### config.mk
export PLATFORM = ihp-sg13g2
export DESIGN_NAME = mdu_hilo
export DESIGN_NICKNAME = d
export VERILOG_FILES = /design/src/rtl/mdu_pkg.sv /design/src/rtl/mdu_signfix.sv /design/src/rtl/mdu_hilo.sv
export SDC_FILE = /design/constraint.sdc
export NUM_CORES = 1
export LEC_CHECK = 0
export ABC_AREA = 1
export BUFFER_PORTS_ARGS = -buffer_cell sg13g2_buf_2
export CORE_MARGIN = 22
export CORE_UTILIZATION = 45
export DETAILED_ROUTE_END_ITERATION = 8
export GPL_ROUTABILITY_DRIVEN = 0
export PLACE_DENSITY_LB_ADDON = 0.2
export SYNTH_ARGS = -nofsm -noshare
export SYNTH_HDL_FRONTEND = slang
export SYNTH_SLANG_ARGS = --single-unit
### constraint.sdc
create_clock -name clk -period 5.4 [get_ports clk]
set_clock_uncertainty 0.05 [all_clocks]
set_input_delay 0 -clock clk [delete_from_list [all_inputs] [get_ports clk]]
set_output_delay 0 -clock clk [all_outputs]
set_load 0.03 [all_outputs]
### src/rtl/mdu_pkg.sv
// Shared types and constants for the HI/LO multiply/divide unit.
package mdu_pkg;

  typedef enum logic [1:0] {
    MDU_MULT  = 2'b00,
    MDU_MULTU = 2'b01,
    MDU_DIV   = 2'b10,
    MDU_DIVU  = 2'b11
  } mdu_op_t;

  typedef enum logic [1:0] {
    S_IDLE,
    S_CALC,
    S_FIX
  } mdu_state_t;

  localparam int MDU_WIDTH = 32;
  localparam int MDU_CNT_W = $clog2(MDU_WIDTH) + 1;

  function automatic logic op_is_div(input mdu_op_t op);
    return op[1];
  endfunction

  function automatic logic op_is_signed(input mdu_op_t op);
    return ~op[0];
  endfunction

endpackage

### src/rtl/mdu_signfix.sv
// Sign handling for mdu_hilo: operand magnitudes at launch and the
// negate / remainder-sign / divide-by-zero correction applied at FIX.
module mdu_signfix
  import mdu_pkg::*;
#(
  parameter int WIDTH = MDU_WIDTH
) (
  input  mdu_op_t              i_op,
  input  logic [WIDTH-1:0]     i_a,
  input  logic [WIDTH-1:0]     i_b,
  output logic [WIDTH-1:0]     o_mag_a,
  output logic [WIDTH-1:0]     o_mag_b,
  output logic                 o_sign_a,
  output logic                 o_sign_b,
  input  mdu_op_t              i_fix_op,
  input  logic                 i_fix_sa,
  input  logic                 i_fix_sb,
  input  logic                 i_fix_dbz,
  input  logic [2*WIDTH-1:0]   i_prod,
  input  logic [WIDTH-1:0]     i_quo,
  input  logic [WIDTH-1:0]     i_rem,
  output logic [WIDTH-1:0]     o_hi,
  output logic [WIDTH-1:0]     o_lo
);

  logic [2*WIDTH-1:0] w_prod_fix;
  logic [WIDTH-1:0]   w_quo_fix;
  logic [WIDTH-1:0]   w_rem_fix;

  always_comb begin
    o_sign_a = op_is_signed(i_op) & i_a[WIDTH-1];
    o_sign_b = op_is_signed(i_op) & i_b[WIDTH-1];
    o_mag_a  = o_sign_a ? -i_a : i_a;
    o_mag_b  = o_sign_b ? -i_b : i_b;
  end

  // Remainder follows the dividend; with a zero divisor this restores a as-is.
  always_comb begin
    w_prod_fix = (i_fix_sa ^ i_fix_sb) ? -i_prod : i_prod;
    w_quo_fix  = (i_fix_sa ^ i_fix_sb) ? -i_quo  : i_quo;
    w_rem_fix  = i_fix_sa ? -i_rem : i_rem;
    if (op_is_div(i_fix_op)) begin
      o_hi = w_rem_fix;
      o_lo = i_fix_dbz ? {WIDTH{1'b1}} : w_quo_fix;
    end else begin
      o_hi = w_prod_fix[2*WIDTH-1:WIDTH];
      o_lo = w_prod_fix[WIDTH-1:0];
    end
  end

endmodule

### src/rtl/mdu_hilo.sv
// Iterative MULT/MULTU/DIV/DIVU unit with architectural HI/LO registers.
// Optional MDU_EARLY_TERM_EN: multiplies finish once remaining multiplier bits are zero.
module mdu_hilo
  import mdu_pkg::*;
#(
  parameter int WIDTH = MDU_WIDTH
) (
  input  logic             clk,
  input  logic             rst,
  input  logic             start,
  input  logic [1:0]       op,
  input  logic [WIDTH-1:0] a,
  input  logic [WIDTH-1:0] b,
  input  logic             mthi,
  input  logic             mtlo,
  input  logic [WIDTH-1:0] wdata,
  output logic             busy,
  output logic             done,
  output logic [WIDTH-1:0] hi,
  output logic [WIDTH-1:0] lo
);

  localparam int CNT_W = $clog2(WIDTH) + 1;

  mdu_state_t         r_state;
  logic [CNT_W-1:0]   r_cnt;
  mdu_op_t            r_op;
  logic               r_sa;
  logic               r_sb;
  logic               r_dbz;
  logic               r_busy;
  logic               r_done;
  logic [WIDTH-1:0]   r_hi;
  logic [WIDTH-1:0]   r_lo;
  logic [2*WIDTH-1:0] r_mcand;
  logic [WIDTH-1:0]   r_mplier;
  logic [2*WIDTH-1:0] r_prod;
  logic [WIDTH-1:0]   r_dvsr;
  logic [WIDTH-1:0]   r_quo;
  logic [WIDTH-1:0]   r_rem;

  mdu_op_t            w_op;
  logic [WIDTH-1:0]   w_mag_a;
  logic [WIDTH-1:0]   w_mag_b;
  logic               w_sa;
  logic               w_sb;
  logic [WIDTH-1:0]   w_fix_hi;
  logic [WIDTH-1:0]   w_fix_lo;
  logic [WIDTH-1:0]   w_mpl_next;
  logic [2*WIDTH-1:0] w_prod_next;
  logic [WIDTH:0]     w_div_shift;
  logic [WIDTH:0]     w_div_diff;
  logic               w_div_ok;
  logic [WIDTH-1:0]   w_rem_next;
  logic [WIDTH-1:0]   w_quo_next;
  logic               w_last;

  assign w_op = mdu_op_t'(op);

  mdu_signfix #(.WIDTH(WIDTH)) u_signfix (
    .i_op      (w_op),
    .i_a       (a),
    .i_b       (b),
    .o_mag_a   (w_mag_a),
    .o_mag_b   (w_mag_b),
    .o_sign_a  (w_sa),
    .o_sign_b  (w_sb),
    .i_fix_op  (r_op),
    .i_fix_sa  (r_sa),
    .i_fix_sb  (r_sb),
    .i_fix_dbz (r_dbz),
    .i_prod    (r_prod),
    .i_quo     (r_quo),
    .i_rem     (r_rem),
    .o_hi      (w_fix_hi),
    .o_lo      (w_fix_lo)
  );

  // One shift-add or restoring-subtract step per CALC edge.
  always_comb begin
    w_mpl_next  = r_mplier >> 1;
    w_prod_next = r_mplier[0] ? (r_prod + r_mcand) : r_prod;
    w_div_shift = {r_rem, r_quo[WIDTH-1]};
    w_div_diff  = w_div_shift - {1'b0, r_dvsr};
    w_div_ok    = ~w_div_diff[WIDTH];
    w_rem_next  = w_div_ok ? w_div_diff[WIDTH-1:0] : w_div_shift[WIDTH-1:0];
    w_quo_next  = {r_quo[WIDTH-2:0], w_div_ok};
    w_last      = (r_cnt == CNT_W'(WIDTH - 1));
`ifdef MDU_EARLY_TERM_EN
    if (!op_is_div(r_op) && (w_mpl_next == '0)) w_last = 1'b1;
`endif
  end

  always_ff @(posedge clk) begin
    if (rst) begin
      r_state  <= S_IDLE;
      r_cnt    <= '0;
      r_op     <= MDU_MULT;
      r_sa     <= 1'b0;
      r_sb     <= 1'b0;
      r_dbz    <= 1'b0;
      r_busy   <= 1'b0;
      r_done   <= 1'b0;
      r_hi     <= '0;
      r_lo     <= '0;
      r_mcand  <= '0;
      r_mplier <= '0;
      r_prod   <= '0;
      r_dvsr   <= '0;
      r_quo    <= '0;
      r_rem    <= '0;
    end else begin
      r_done <= 1'b0;
      case (r_state)
        S_IDLE: begin
          if (start) begin
            r_op     <= w_op;
            r_sa     <= w_sa;
            r_sb     <= w_sb;
            r_dbz    <= (b == '0);
            r_mcand  <= {{WIDTH{1'b0}}, w_mag_a};
            r_mplier <= w_mag_b;
            r_prod   <= '0;
            r_dvsr   <= w_mag_b;
            r_quo    <= w_mag_a;
            r_rem    <= '0;
            r_cnt    <= '0;
            r_busy   <= 1'b1;
            r_state  <= S_CALC;
          end else begin
            if (mthi) r_hi <= wdata;
            if (mtlo) r_lo <= wdata;
          end
        end
        S_CALC: begin
          r_cnt <= r_cnt + CNT_W'(1);
          if (op_is_div(r_op)) begin
            r_rem <= w_rem_next;
            r_quo <= w_quo_next;
          end else begin
            r_prod   <= w_prod_next;
            r_mcand  <= r_mcand << 1;
            r_mplier <= w_mpl_next;
          end
          if (w_last) r_state <= S_FIX;
        end
        S_FIX: begin
          r_hi    <= w_fix_hi;
          r_lo    <= w_fix_lo;
          r_done  <= 1'b1;
          r_busy  <= 1'b0;
          r_state <= S_IDLE;
        end
        default: begin
          r_busy  <= 1'b0;
          r_state <= S_IDLE;
        end
      endcase
    end
  end

  assign busy = r_busy;
  assign done = r_done;
  assign hi   = r_hi;
  assign lo   = r_lo;

endmodule

# ---- After elaboration in Yosys (flattened, before gate mapping)
# Cells that the tools add are included.
dict set report word_totals {
  reg_bits 335
  output_inout_bits 66
  wordCells 93
}
dict set report classes {
  add_sub_neg 8
  eq_ne 11
  muxes 39
  n_bitwise 6
  reduce_logical 13
}
# op count
set ops {}
lappend ops {{$mux W32} 18}
lappend ops {{$mux W64} 6}
lappend ops {{$pmux W32 S2} 5}
lappend ops {{$pmux W64 S2} 2}
lappend ops {{$neg A32 Y32} 4}
lappend ops {{$add A64 B64 Y64} 1}
lappend ops {{$neg A64 Y64} 1}
lappend ops {{$sub A33 B32 Y33} 1}
lappend ops {{$logic_not A32 Y1} 1}
lappend ops {{$ne A2 B2 Y1 const B} 8}
lappend ops {{$pmux W6 S2} 1}
lappend ops {{$reduce_and A3 Y1} 4}
lappend ops {{$reduce_and A2 Y1} 4}
lappend ops {{$add A6 B1 Y6 const B} 1}
lappend ops {{$eq A6 B5 Y1 const B} 1}
lappend ops {{$mux W6} 1}
lappend ops {{$mux W2} 2}
lappend ops {{$pmux W2 S2} 1}
lappend ops {{$reduce_and A4 Y1} 1}
lappend ops {{$reduce_bool A2 Y1} 2}
lappend ops {{$not A1 Y1} 3}
lappend ops {{$and A1 B1 Y1} 2}
lappend ops {{$eq A2 B1 Y1 const B} 1}
lappend ops {{$eq A2 B2 Y1 const B} 1}
lappend ops {{4 further kinds} 5}

# ---- Logic depth before layout (Yosys ltp)
# Gate-level depths: netlist of the first run.
dict set report depth {
  depth_word 5
  ltp_mapped 46
}

# ---- By module
# From an unflattened synthesis of the first run, not the netlist that was laid out.
dict set report hier_totals {
  cells_unflattened 3643
  area_unflattened_um2 44772.0
}
# module n_inst cells_each area_per_inst_um2 seq_area_each_um2
set modules_own_cells {}
lappend modules_own_cells {mdu_hilo 1 2746 36600.9 16411.2}
lappend modules_own_cells {mdu_signfix 1 897 8171.1 0.0}

# ---- Least setup slack after synthesis of the first run
# OpenSTA, ideal clock, no wires.
dict set report synth_timing {
  path_kind {reg2reg}
  start {register r_prod[0]}
  end {register r_hi[31] (netlist: hi[31])}
  t_arrival_ps 3497
  required_ps 5228
  slack_ps 1731
  stages_incl_launch_ff 46
  n_path_buf 4
  period_less_slack_ps 3669
  path_cell_list {dfrbpq_1 -> buf_8 -> nor2_2 -> nand3_1 -> nor2_2 -> nand2_2 -> nor2_2 -> nand3_1 -> nor2_2 -> nand2_2 -> nor2_2 -> nand2_2 -> nor2_2 -> inv_2 -> nor2_2 -> nand2_2 -> nor2_2 -> nand2_2 -> [10 not listed] -> nor2_2 -> inv_2 -> nor2_2 -> nand3_1 -> nor3_2 -> nand3_1 -> buf_4 -> nor3_2 -> buf_8 -> nand3_1 -> buf_2 -> nor3_2 -> nand3_1 -> nand3_1 -> nand3_1 -> nand2_1 -> nand2_1 -> a21oi_2}
}
dict set report synth_via {
  elab_chain_cells 4
}
# element line
set synth_lines {}
lappend synth_lines {{from (decl)} mdu_hilo.sv:37} ;# logic [2*WIDTH-1:0] r_prod;
lappend synth_lines {{from (signal assigned)} mdu_hilo.sv:141} ;# r_prod <= w_prod_next;
lappend synth_lines {{$neg A64 Y64} mdu_signfix.sv:39} ;# w_prod_fix = (i_fix_sa ^ i_fix_sb) ? -i_prod : i_prod;
lappend synth_lines {{$mux W64} mdu_signfix.sv:39}
lappend synth_lines {{$mux W32} mdu_signfix.sv:42} ;# if (op_is_div(i_fix_op)) begin
lappend synth_lines {{$pmux W32 S2} mdu_hilo.sv:114} ;# case (r_state)
lappend synth_lines {{to (signal assigned)} mdu_hilo.sv:131} ;# if (mthi) r_hi <= wdata;
lappend synth_lines {{to (signal assigned)} mdu_hilo.sv:148} ;# r_hi <= w_fix_hi;
lappend synth_lines {{to (decl)} mdu_hilo.sv:33} ;# logic [WIDTH-1:0] r_hi;
# No other way between the ends.
# A chain may end at the register's enable or synchronous reset.

==> flow_summary.toml, run 1 <==
[logic_synthesis]
yosys.area.top_type = "dfrbpq_1"
synth_area_um2 = 44000
synth_common_cells = "499 x nand2_1, 489 x a21oi_1, 404 x inv_1"
yosys_warnings = 1
synth_ff_type = "dfrbpq_1"
synth_top_area_share_pct = 37.2
synth_seq_cells = 334
syn_avg_cell_area_um2 = 12.1
synthCells = 3632
synth.distinct_cells = 31
seq_area_frac_synth_pct = 37.2
synth_most_common_cell = "nand2_1"
synth_area_leaders = "dfrbpq_1 37%, a21oi_1 10%, nand2_1 8.2%"

[cells_and_area]
fillCellCount = 5829
fin_area_um2 = 51700
final_cells = 4235
diodes = 0
areaGrowthSynthToFinish_pct = 17.5
drive_gt1_share_pct = 6.52
fin_util_pct = 53.4
nNetsFinal = 4333

[global_route]
use_metal4_pct = 0.119
overflow = 0
use_metal2_pct = 24.0
antenna_found_initial = 0
grt_pass1_vias = 24347
metal3_usage_pct = 20.4
grt_use_total_pct = 11.1
grt_max_degree = 9
grt_pass1_wl_um = 166000
grt_busiest_layer = "Metal2"

[power_and_ir_drop]
pwr-share-seq_pct = 52.5
internal_power_mw = 5.36
p_comb_share_pct = 13.1
total_power_mw = 6.83
peakVddDrop_v = 0.00459
swShare_pct = 21.5
leakage_nw = 3030
power_density_nw_per_um2 = 132
p_sw_mw = 1.47
p_clk_share_pct = 34.4

[sta]
slew_viol_final = 0
tightestPinTransition_ps = 554
holdWs_ps = 45.0
clock.fmax_mhz = 217
finalSetupViolations = 0
rsz0062_at_grt = "no"
hold_violations = 0
tns_ps = 0
finalCritPeriodShare_pct = 85.4
min_period_ps = 4610
drv_fanout = 0
worst_slack_ps = 789
max_slew_margin_pct = 77.9

[floorplan]
die_w_um = 357
row_count = 82
die_area_um2 = 127000
die_h_um = 357
pin_count = 169
tap_cells = 0
core_um2 = 96900
start_util_pct = 45.5

[routing]
drcViolationCount = 0
wl_per_cell_um = 26.0
vias = 24683
drtAntennaViolNets = 0
drt-initial-drc-count = 1202
drt-total-wl_um = 110000
viasPerCell = 5.83
drt-pass1-iter-count = 4

[critical_path]
cpPeakStageDelay_ps = 410
path_common_cell = "nor2_1"
cp-start-kind = "primary input"
worstPathRequired_ps = 5510
worstSetupPathType = "primary input to flip-flop"
cp_data_arrival_time_ps = 4720
worstSetupEndpointType = "flip-flop"
crit_slowest_cell = "dlygate4sd3_1"
cp_max_fo = 4

[cts]
root_buffer = "buf_16"
clk_pin_slew_worst_paths_ps = 30
cts_buffer_depth = 3
clock_latency_ps = 290
clock_sinks = 334
htree_levels = 3
cts_tree = "built"
numCtsBuffers = 51

[placed_design]
postPlaceCellArea_um2 = 47400
dp_cells = 4074
dp_hpwl_um = 89400
post-place-ws_ps = 951
io_buffers = 168

[min_path]
hold_path.class = "primary input to flip-flop"

[run]
maxCapViolCount = 0

[run_status]
status = "complete, no violations"
## power groups by stage
stage / Combinational (mW) / Sequential (mW) / Clock [mW]
finish: 0.896 / 3.59 / 2.35
global route: 0.996 / 3.60 / 2.45
CTS: 0.881 / 3.59 / 2.35
detailed placement: 0.829 / 3.61 / 0
global placement: 0.822 / 3.61 / 0
floorplan: 0.603 / 3.59 / 0
## flip-flops by register name, summed over array words and instances (netlist names), 32 cells and up
| name | cells |
|---|---|
| lo | 32 |
| hi | 32 |
| r_mplier | 32 |
| r_mcand | 64 |
| r_quo | 32 |
| r_rem | 32 |
| r_prod | 64 |
| r_dvsr | 32 |
## area by class of cell
cell class / count / area (um2) / share of cell area, %
Tie cell: 334 / 2420 / 4.69
Multi-Input combinational cell: 2588 / 23100 / 44.8
Clock buffer: 57 / 2590 / 5.00
Inverter: 409 / 2240 / 4.32
Clock inverter: 1 / 7.26 / 0.0140
Timing Repair Buffer: 512 / 4960 / 9.58
Sequential cell: 334 / 16400 / 31.6
## cells by family after synthesis
group	share of synthesized area, %
AOI/OAI and AO/OA	22.6
and+or+nand+nor	27.2
other	0.0165
xor gates and xnor gates	2.84
DFF	37.2
buffers and inverters	10.3
## metal layers
layer,vias to the layer above,wire [um]
Metal5,-,331
Metal4,18,3610
Metal3,527,55400
Metal2,11086,50800
Metal1,13052,-
## critical path: cells and delay by family
kind	cells	cell delay, ps
and+or+nand+nor	28	2680
AOI/OAI and AO/OA	1	60
buffers and inverters	18	1950
## final timing paths
kind	from	cells after the start	end	slack, ps
worst max-delay path	b[0]	47	r_dbz	790
worst min-delay path	wdata[26]	4	hi[26]	40
worst max register to register	r_prod[1]	41	hi[31]	820
worst min register to register	r_cnt[4]	2	r_cnt[4]	250
## timing repair
action / CTS / global route
hold endpoints to repair: 135 / 0
hold buffers: 103 / 0
setup buffers: 0 / 0
gates resized for setup: 0 / 0
## cells in the final DEF, fill, tap and decap left out, types with 57 or more instances in the layout
cell type      Yosys  layout
nand2_1          499     499
a21oi_1          489     489
inv_1            404     404
nor2_1           401     401
o21ai_1          380     380
dfrbpq_1         334     334
tiehi              1     334
nand3_1          259     259
buf_1            283     241
buf_2              9     168
dlygate4sd3_1      0     103
a22oi_1           97      97
nand2b_1          88      88
nand3b_1          60      60
a21o_1            59      59
xnor2_1           57      57
buf_16             0      57
(Power assumes the default switching activity.)
==> inputs of run 2 (changes only) <==
Settings changed: ABC_AREA 1 to not set, BUFFER_PORTS_ARGS -buffer_cell sg13g2_buf_2 to -buffer_cell sg13g2_buf_4, PLACE_DENSITY_LB_ADDON 0.2 to 0.12.
==> run 2 against run 1 <==
Effect of this change: non-clock buffer count is 23 higher; final area is 2.4% higher; final cell count is 8.4% lower; routed wire length is 3.1% higher; sequential power hardly changed; sequential cell count stayed put; area after synthesis is 3.6% higher; global-route usage is 0.080 points lower; critical path type is now flip-flop to flip-flop.
==> flow_summary.toml, run 2 <==
[logic_synthesis]
yosys.area.top_type = "dfrbpq_1"
synth_area_um2 = 45600
seq_area_frac_synth_pct = 35.9
synth_area_leaders = "dfrbpq_1 36%, nor2_1 7.2%, o21ai_1 6.6%"
synth_top_area_share_pct = 35.9
synthCells = 3407
syn_avg_cell_area_um2 = 13.4
synth_common_cells = "454 x nor2_1, 403 x buf_1, 334 x dfrbpq_1, 334 x o21ai_1"
synth_most_common_cell = "nor2_1"
synth_seq_cells = 334
synth.distinct_cells = 36
synth_ff_type = "dfrbpq_1"
yosys_warnings = 1

[cts]
numCtsBuffers = 51
clk_pin_slew_worst_paths_ps = 30
cts_resized = 0
cts_buffer_depth = 3
cts_tree = "built"
root_buffer = "buf_16"
clock_latency_ps = 290
postCtsSetupRepairBufs = 0
clock_sinks = 334
cts_hold_buf = 84
htree_levels = 3

[floorplan]
die_area_um2 = 131000
start_util_pct = 45.1
tap_cells = 0
die_w_um = 362
die_h_um = 362
core_um2 = 101000
row_count = 84
pin_count = 169

[routing]
wl_metal4_um = 5880
dr_wl_metal3_um = 52600
drt-pass1-iter-count = 5
vias = 24085
drtAntennaViolNets = 0
drt-total-wl_um = 114000
viasPerCell = 6.21
drt-initial-drc-count = 1609
drcViolationCount = 0
wl_per_cell_um = 29.3
top_layer_used = "Metal5"
metal2_length_um = 54300

[power_and_ir_drop]
peakVddDrop_v = 0.00410
leakage_nw = 3270
power_density_nw_per_um2 = 129

[min_path]
hold_path.class = "primary input to flip-flop"
worstHoldStart = "a[27]"

[sta]
rsz0062_at_grt = "no"
tightestPinTransition_ps = 780
tns_ps = 0
hold_violations = 0
finalCritPeriodShare_pct = 74.3
min_period_ps = 4010
drv_fanout = 0
finalSetupViolations = 0
slew_viol_final = 0
clock.fmax_mhz = 249
max_slew_margin_pct = 68.9

[critical_path]
cp_max_fo = 8
worstSetupPathType = "flip-flop to flip-flop"
cp-startpoint = "r_rem[0]"
r2r_cells = 21
r2r_end = "r_rem[20]"
worstPathRequired_ps = 5510
r2r_slack_ps = 1390
r2r_start = "r_rem[0]"
cp_data_arrival_time_ps = 4120
worstSetupEndpointType = "flip-flop"
cp-start-kind = "flip-flop"
endpoint = "r_rem[20]"

[cells_and_area]
largestRegisters = "r_mcand x64, r_prod x64"
fillCellCount = 5885
diodes = 0
areaGrowthSynthToFinish_pct = 16.1
ff_latch_area_um2 = 16400
drive_gt1_share_pct = 6.37
layout_commonest_cell = "nor2_1"
multi_input_area_um2 = 25200
nNetsFinal = 3976
most-common-layout-cells = "454 x nor2_1, 334 x o21ai_1, 334 x dfrbpq_1, 334 x tiehi"
final_cells = 3878

[placed_design]
io_buffers = 168
dp_hpwl_um = 92500
dp_cells = 3736

[global_route]
grt_pass1_vias = 23543
antenna_found_initial = 0
overflow = 0
grt_use_total_pct = 11.0
grt_pass1_wl_um = 170000
grt_max_degree = 9

[run_status]
status = "complete, no violations"

[run]
maxCapViolCount = 0
-- run 2: worst min path at each step --
stage                       endpoint  slack, ps  cells past startpoint
after floorplan              r_op[1]         60                      2
after global placement       r_op[1]        140                      3
after detailed placement     r_op[1]        140                      3
after CTS                 r_dvsr[25]        0.3                      5
after global routing       r_quo[14]          7                      4
final                      r_quo[27]         30                      4
-- run 2: routing by layer --
| metal | GRT usage (%) | vias to the layer above |
|---|---|---|
| Metal1 | - | 12313 |
| Metal2 | 25.4 | 10962 |
| Metal3 | 18.5 | 773 |
| Metal4 | 0.645 | 37 |
| Metal5 | 0.236 | - |
-- run 2: per-stage QoR --
step	util, %	power [mW]	instance area [um2]	hold slack [ps]	setup WS, ps
floorplan	-	4.18	48000	55.8	2110
global placement	48.5	4.43	49000	138	1590
detailed placement	48.5	4.45	49000	142	1480
CTS	52.4	6.83	53000	0.302	1460
global route	52.4	7.03	53000	6.60	1080
finish	52.4	6.81	53000	33.3	1390
-- run 2: where the power goes --
part | internal, mW | switching, mW
clock network | 1.53 | 0.808
logic | 0.357 | 0.525
registers | 3.49 | 0.0910
total | 5.39 | 1.42
-- run 2: critical path, stage by stage (launching register included) --
cell and delay, ps:
dfrbpq_1 260, nor2b_1 200, a221oi_1 100, or4_1 270
a221oi_1 180, o21ai_1 200, o21ai_1 110, nand2_2 110
a221oi_1 240, nor4_1 100, nor4_1 390, nand2_1 190
nand3_1 60, and3_1 140, a21oi_1 70, or2_1 150
nand2_1 130, xor2_1 280, buf_1 260, nand4_1 170
xnor2_1 120, o21ai_1 80
-- run 2: cells by family (layout without fill, tap and decap cells) --
family | Yosys count | after routing | synth area share, %
AND/OR/NAND/NOR | 1257 | 1257 | 23.3
AO/OA/AOI/OAI | 899 | 899 | 20.1
other | 1 | 334 | 0.0159
multiplexers | 32 | 32 | 1.27
XOR/XNOR | 329 | 329 | 10.5
flip-flops | 334 | 334 | 35.9
buffers and inverters | 555 | 693 | 8.93
-- run 2: cell type report --
cell class              count  share of cell area [%]
inverters                 100                    1.03
repair buffers            535                    11.1
flip-flops and latches    334                    30.9
tie cells                 334                    4.58
clock buffers              57                    4.88
clock inverters             1                  0.0137
multi-input cells        2517                    47.5
==> inputs of run 3 (changes only) <==
Clock period 5.4 ns to 3.7 ns, I/O delays scaled along.
==> run 3 against run 2 <==
Effect of this change: via count increased by 0.54%; worst setup slack got worse by 1200 ps; final area increased by 1.1%; final cell count increased by 1.6%; count of clock-buffer cells in the layout unchanged; die area unchanged; first-iteration DRC count decreased by 9.0%; hold slack improved by 7.7 ps; largest cell class unchanged; largest power group unchanged; highest routed layer unchanged.
==> flow_summary.toml, run 3 (synthesized netlist as in run 2, its figures left out) <==
[min_path]
worstHoldStart = "b[6]"
hold_path_depth = 5
hold_path_end = "r_dvsr[6]"
hold_path.class = "primary input to flip-flop"

[critical_path]
r2r_cells = 23
worstSetupEndpointType = "flip-flop"
crit_path_cell_trace = "nor2b_1 -> a221oi_1 -> or4_1 -> a221oi_1 -> o21ai_1 -> buf_2 -> o21ai_1 -> nand2_2 -> a221oi_1 -> nor4_1 -> nor4_2 -> o21ai_1 -> nand3_1 -> and3_1 -> a21oi_1 -> or2_1 -> nand2_1 -> xor2_1 -> buf_2 -> buf_1 -> nand2_1 -> xor2_1 -> o21ai_1"
worstSetupPathType = "flip-flop to flip-flop"
r2r_start = "r_rem[0]"
worstPathRequired_ps = 3810
path_buf_inv = 3
r2r_end = "r_rem[26]"
path_common_cell = "o21ai_1"
cp-start-kind = "flip-flop"
critPathTopFamily = "simple AND/OR/NAND/NOR gates"
cp_data_arrival_time_ps = 3580
cp_max_fo = 8
r2r_slack_ps = 230
crit_slowest_cell = "a221oi_1"
cpPeakStageDelay_ps = 250

[cells_and_area]
fillCellCount = 5829
drive_gt1_share_pct = 6.93
largestRegisters = "r_mcand x64, r_prod x64"
layout_commonest_cell = "nor2_1"
multi_input_area_um2 = 25200
final_cells = 3939
ff_latch_area_um2 = 16400
fin_area_um2 = 53600
areaGrowthSynthToFinish_pct = 17.4
most-common-layout-cells = "454 x nor2_1, 334 x o21ai_1, 334 x dfrbpq_1, 334 x tiehi, 320 x buf_1"
diodes = 0
nNetsFinal = 4037

[global_route]
antenna_found_initial = 0
grt_max_degree = 9
grt_pass1_vias = 24000
grt_pass1_wl_um = 171000
grt_use_total_pct = 11.1
overflow = 0

[sta]
tightestPinTransition_ps = 798
hold_violations = 0
clock.fmax_mhz = 288
finalSetupViolations = 0
finalCritPeriodShare_pct = 93.8
slew_viol_final = 0
max_slew_margin_pct = 68.2
min_period_ps = 3470
worst_slack_ps = 230
drv_fanout = 0

[floorplan]
row_count = 84
die_h_um = 362
pin_count = 169
die_area_um2 = 131000
core_um2 = 101000
start_util_pct = 45.1
tap_cells = 0
die_w_um = 362

[routing]
drt-total-wl_um = 115000
wl_per_cell_um = 29.1
viasPerCell = 6.15
vias = 24216
drcViolationCount = 0
drt-initial-drc-count = 1464
drt-pass1-iter-count = 5
drtAntennaViolNets = 0

[power_and_ir_drop]
leakage_nw = 3240
peakVddDrop_v = 0.00535
power_density_nw_per_um2 = 186

[cts]
cts_buffer_depth = 3
clock_latency_ps = 290
clock_sinks = 334
numCtsBuffers = 51
cts_tree = "built"
htree_levels = 3
clk_pin_slew_worst_paths_ps = 30
root_buffer = "buf_16"

[placed_design]
post-place-ws_ps = 17.9
dp_cells = 3775
postPlaceCellArea_um2 = 49300
io_buffers = 168
dp_hpwl_um = 93000

[run]
maxCapViolCount = 0

[run_status]
status = "complete, no violations"
run 3: cell count changes in the layout (fill, tap and decap cells not counted), sizes merged:
cell / delta
dlygate4sd3: +4
buf: +57
run 3: power breakdown:
part           switching [mW]  internal, mW  total [mW]
sequential              0.131          5.10        5.23
combinational           0.779         0.536        1.32
clock                    1.17          2.24        3.42
run 3: metrics by stage:
stage	utilization (%)	power (mW)	hold WS, ps	TNS [ps]
2_1_floorplan	-	6.09	55.8	0
3_3_place_gp	48.8	6.47	132	0
3_5_place_dp	48.8	6.50	135	0
4_1_cts	52.8	9.96	0.695	0
5_1_grt	53.0	10.3	27.2	-18.7
6_report	53.0	9.96	41.0	0
run 3: how the worst max path moves through the flow:
stage | slack (ps) | cells after the start | startpoint | end
2_1_floorplan | 410 | 25 | r_prod[0] | hi[31]
3_3_place_gp | 150 | 22 | r_rem[0] | r_rem[24]
3_5_place_dp | 20 | 22 | r_rem[0] | r_rem[24]
4_1_cts | 8 | 22 | r_rem[0] | r_rem[26]
5_1_grt | -20 | 22 | a[1] | r_quo[31]
6_report | 230 | 23 | r_rem[0] | r_rem[26]
run 3: repair_timing:
action                     4_1_cts  5_1_grt
resized for setup                0        9
hold endpoints to repair       144        0
setup endpoints to repair        0       46
hold buffers                    88        0
setup buffers                    0       18
run 3: cell type report:
cell class,instances,share of cell area (%)
Multi-Input combinational cell,2517,47.1
Sequential cell,334,30.5
Timing Repair Buffer,596,12.0
Clock buffer,57,4.83
Tie cell,334,4.52
Inverter,100,1.02
Clock inverter,1,0.0135
run 3: tightest hold or removal path: stages:
cell and delay, ps:
buf_4 80, xnor2_1 140, nor2_1 50, a21oi_1 50, nor2_1 30
run 3: per-layer routing:
layer | up-vias | routed length [um] | track usage (%)
Metal2 | 11059 | 55100 | 25.5
Metal1 | 12456 | - | -
Metal3 | 697 | 54600 | 19.2
Metal5 | - | 51 | 0
Metal4 | 4 | 4770 | 0.397
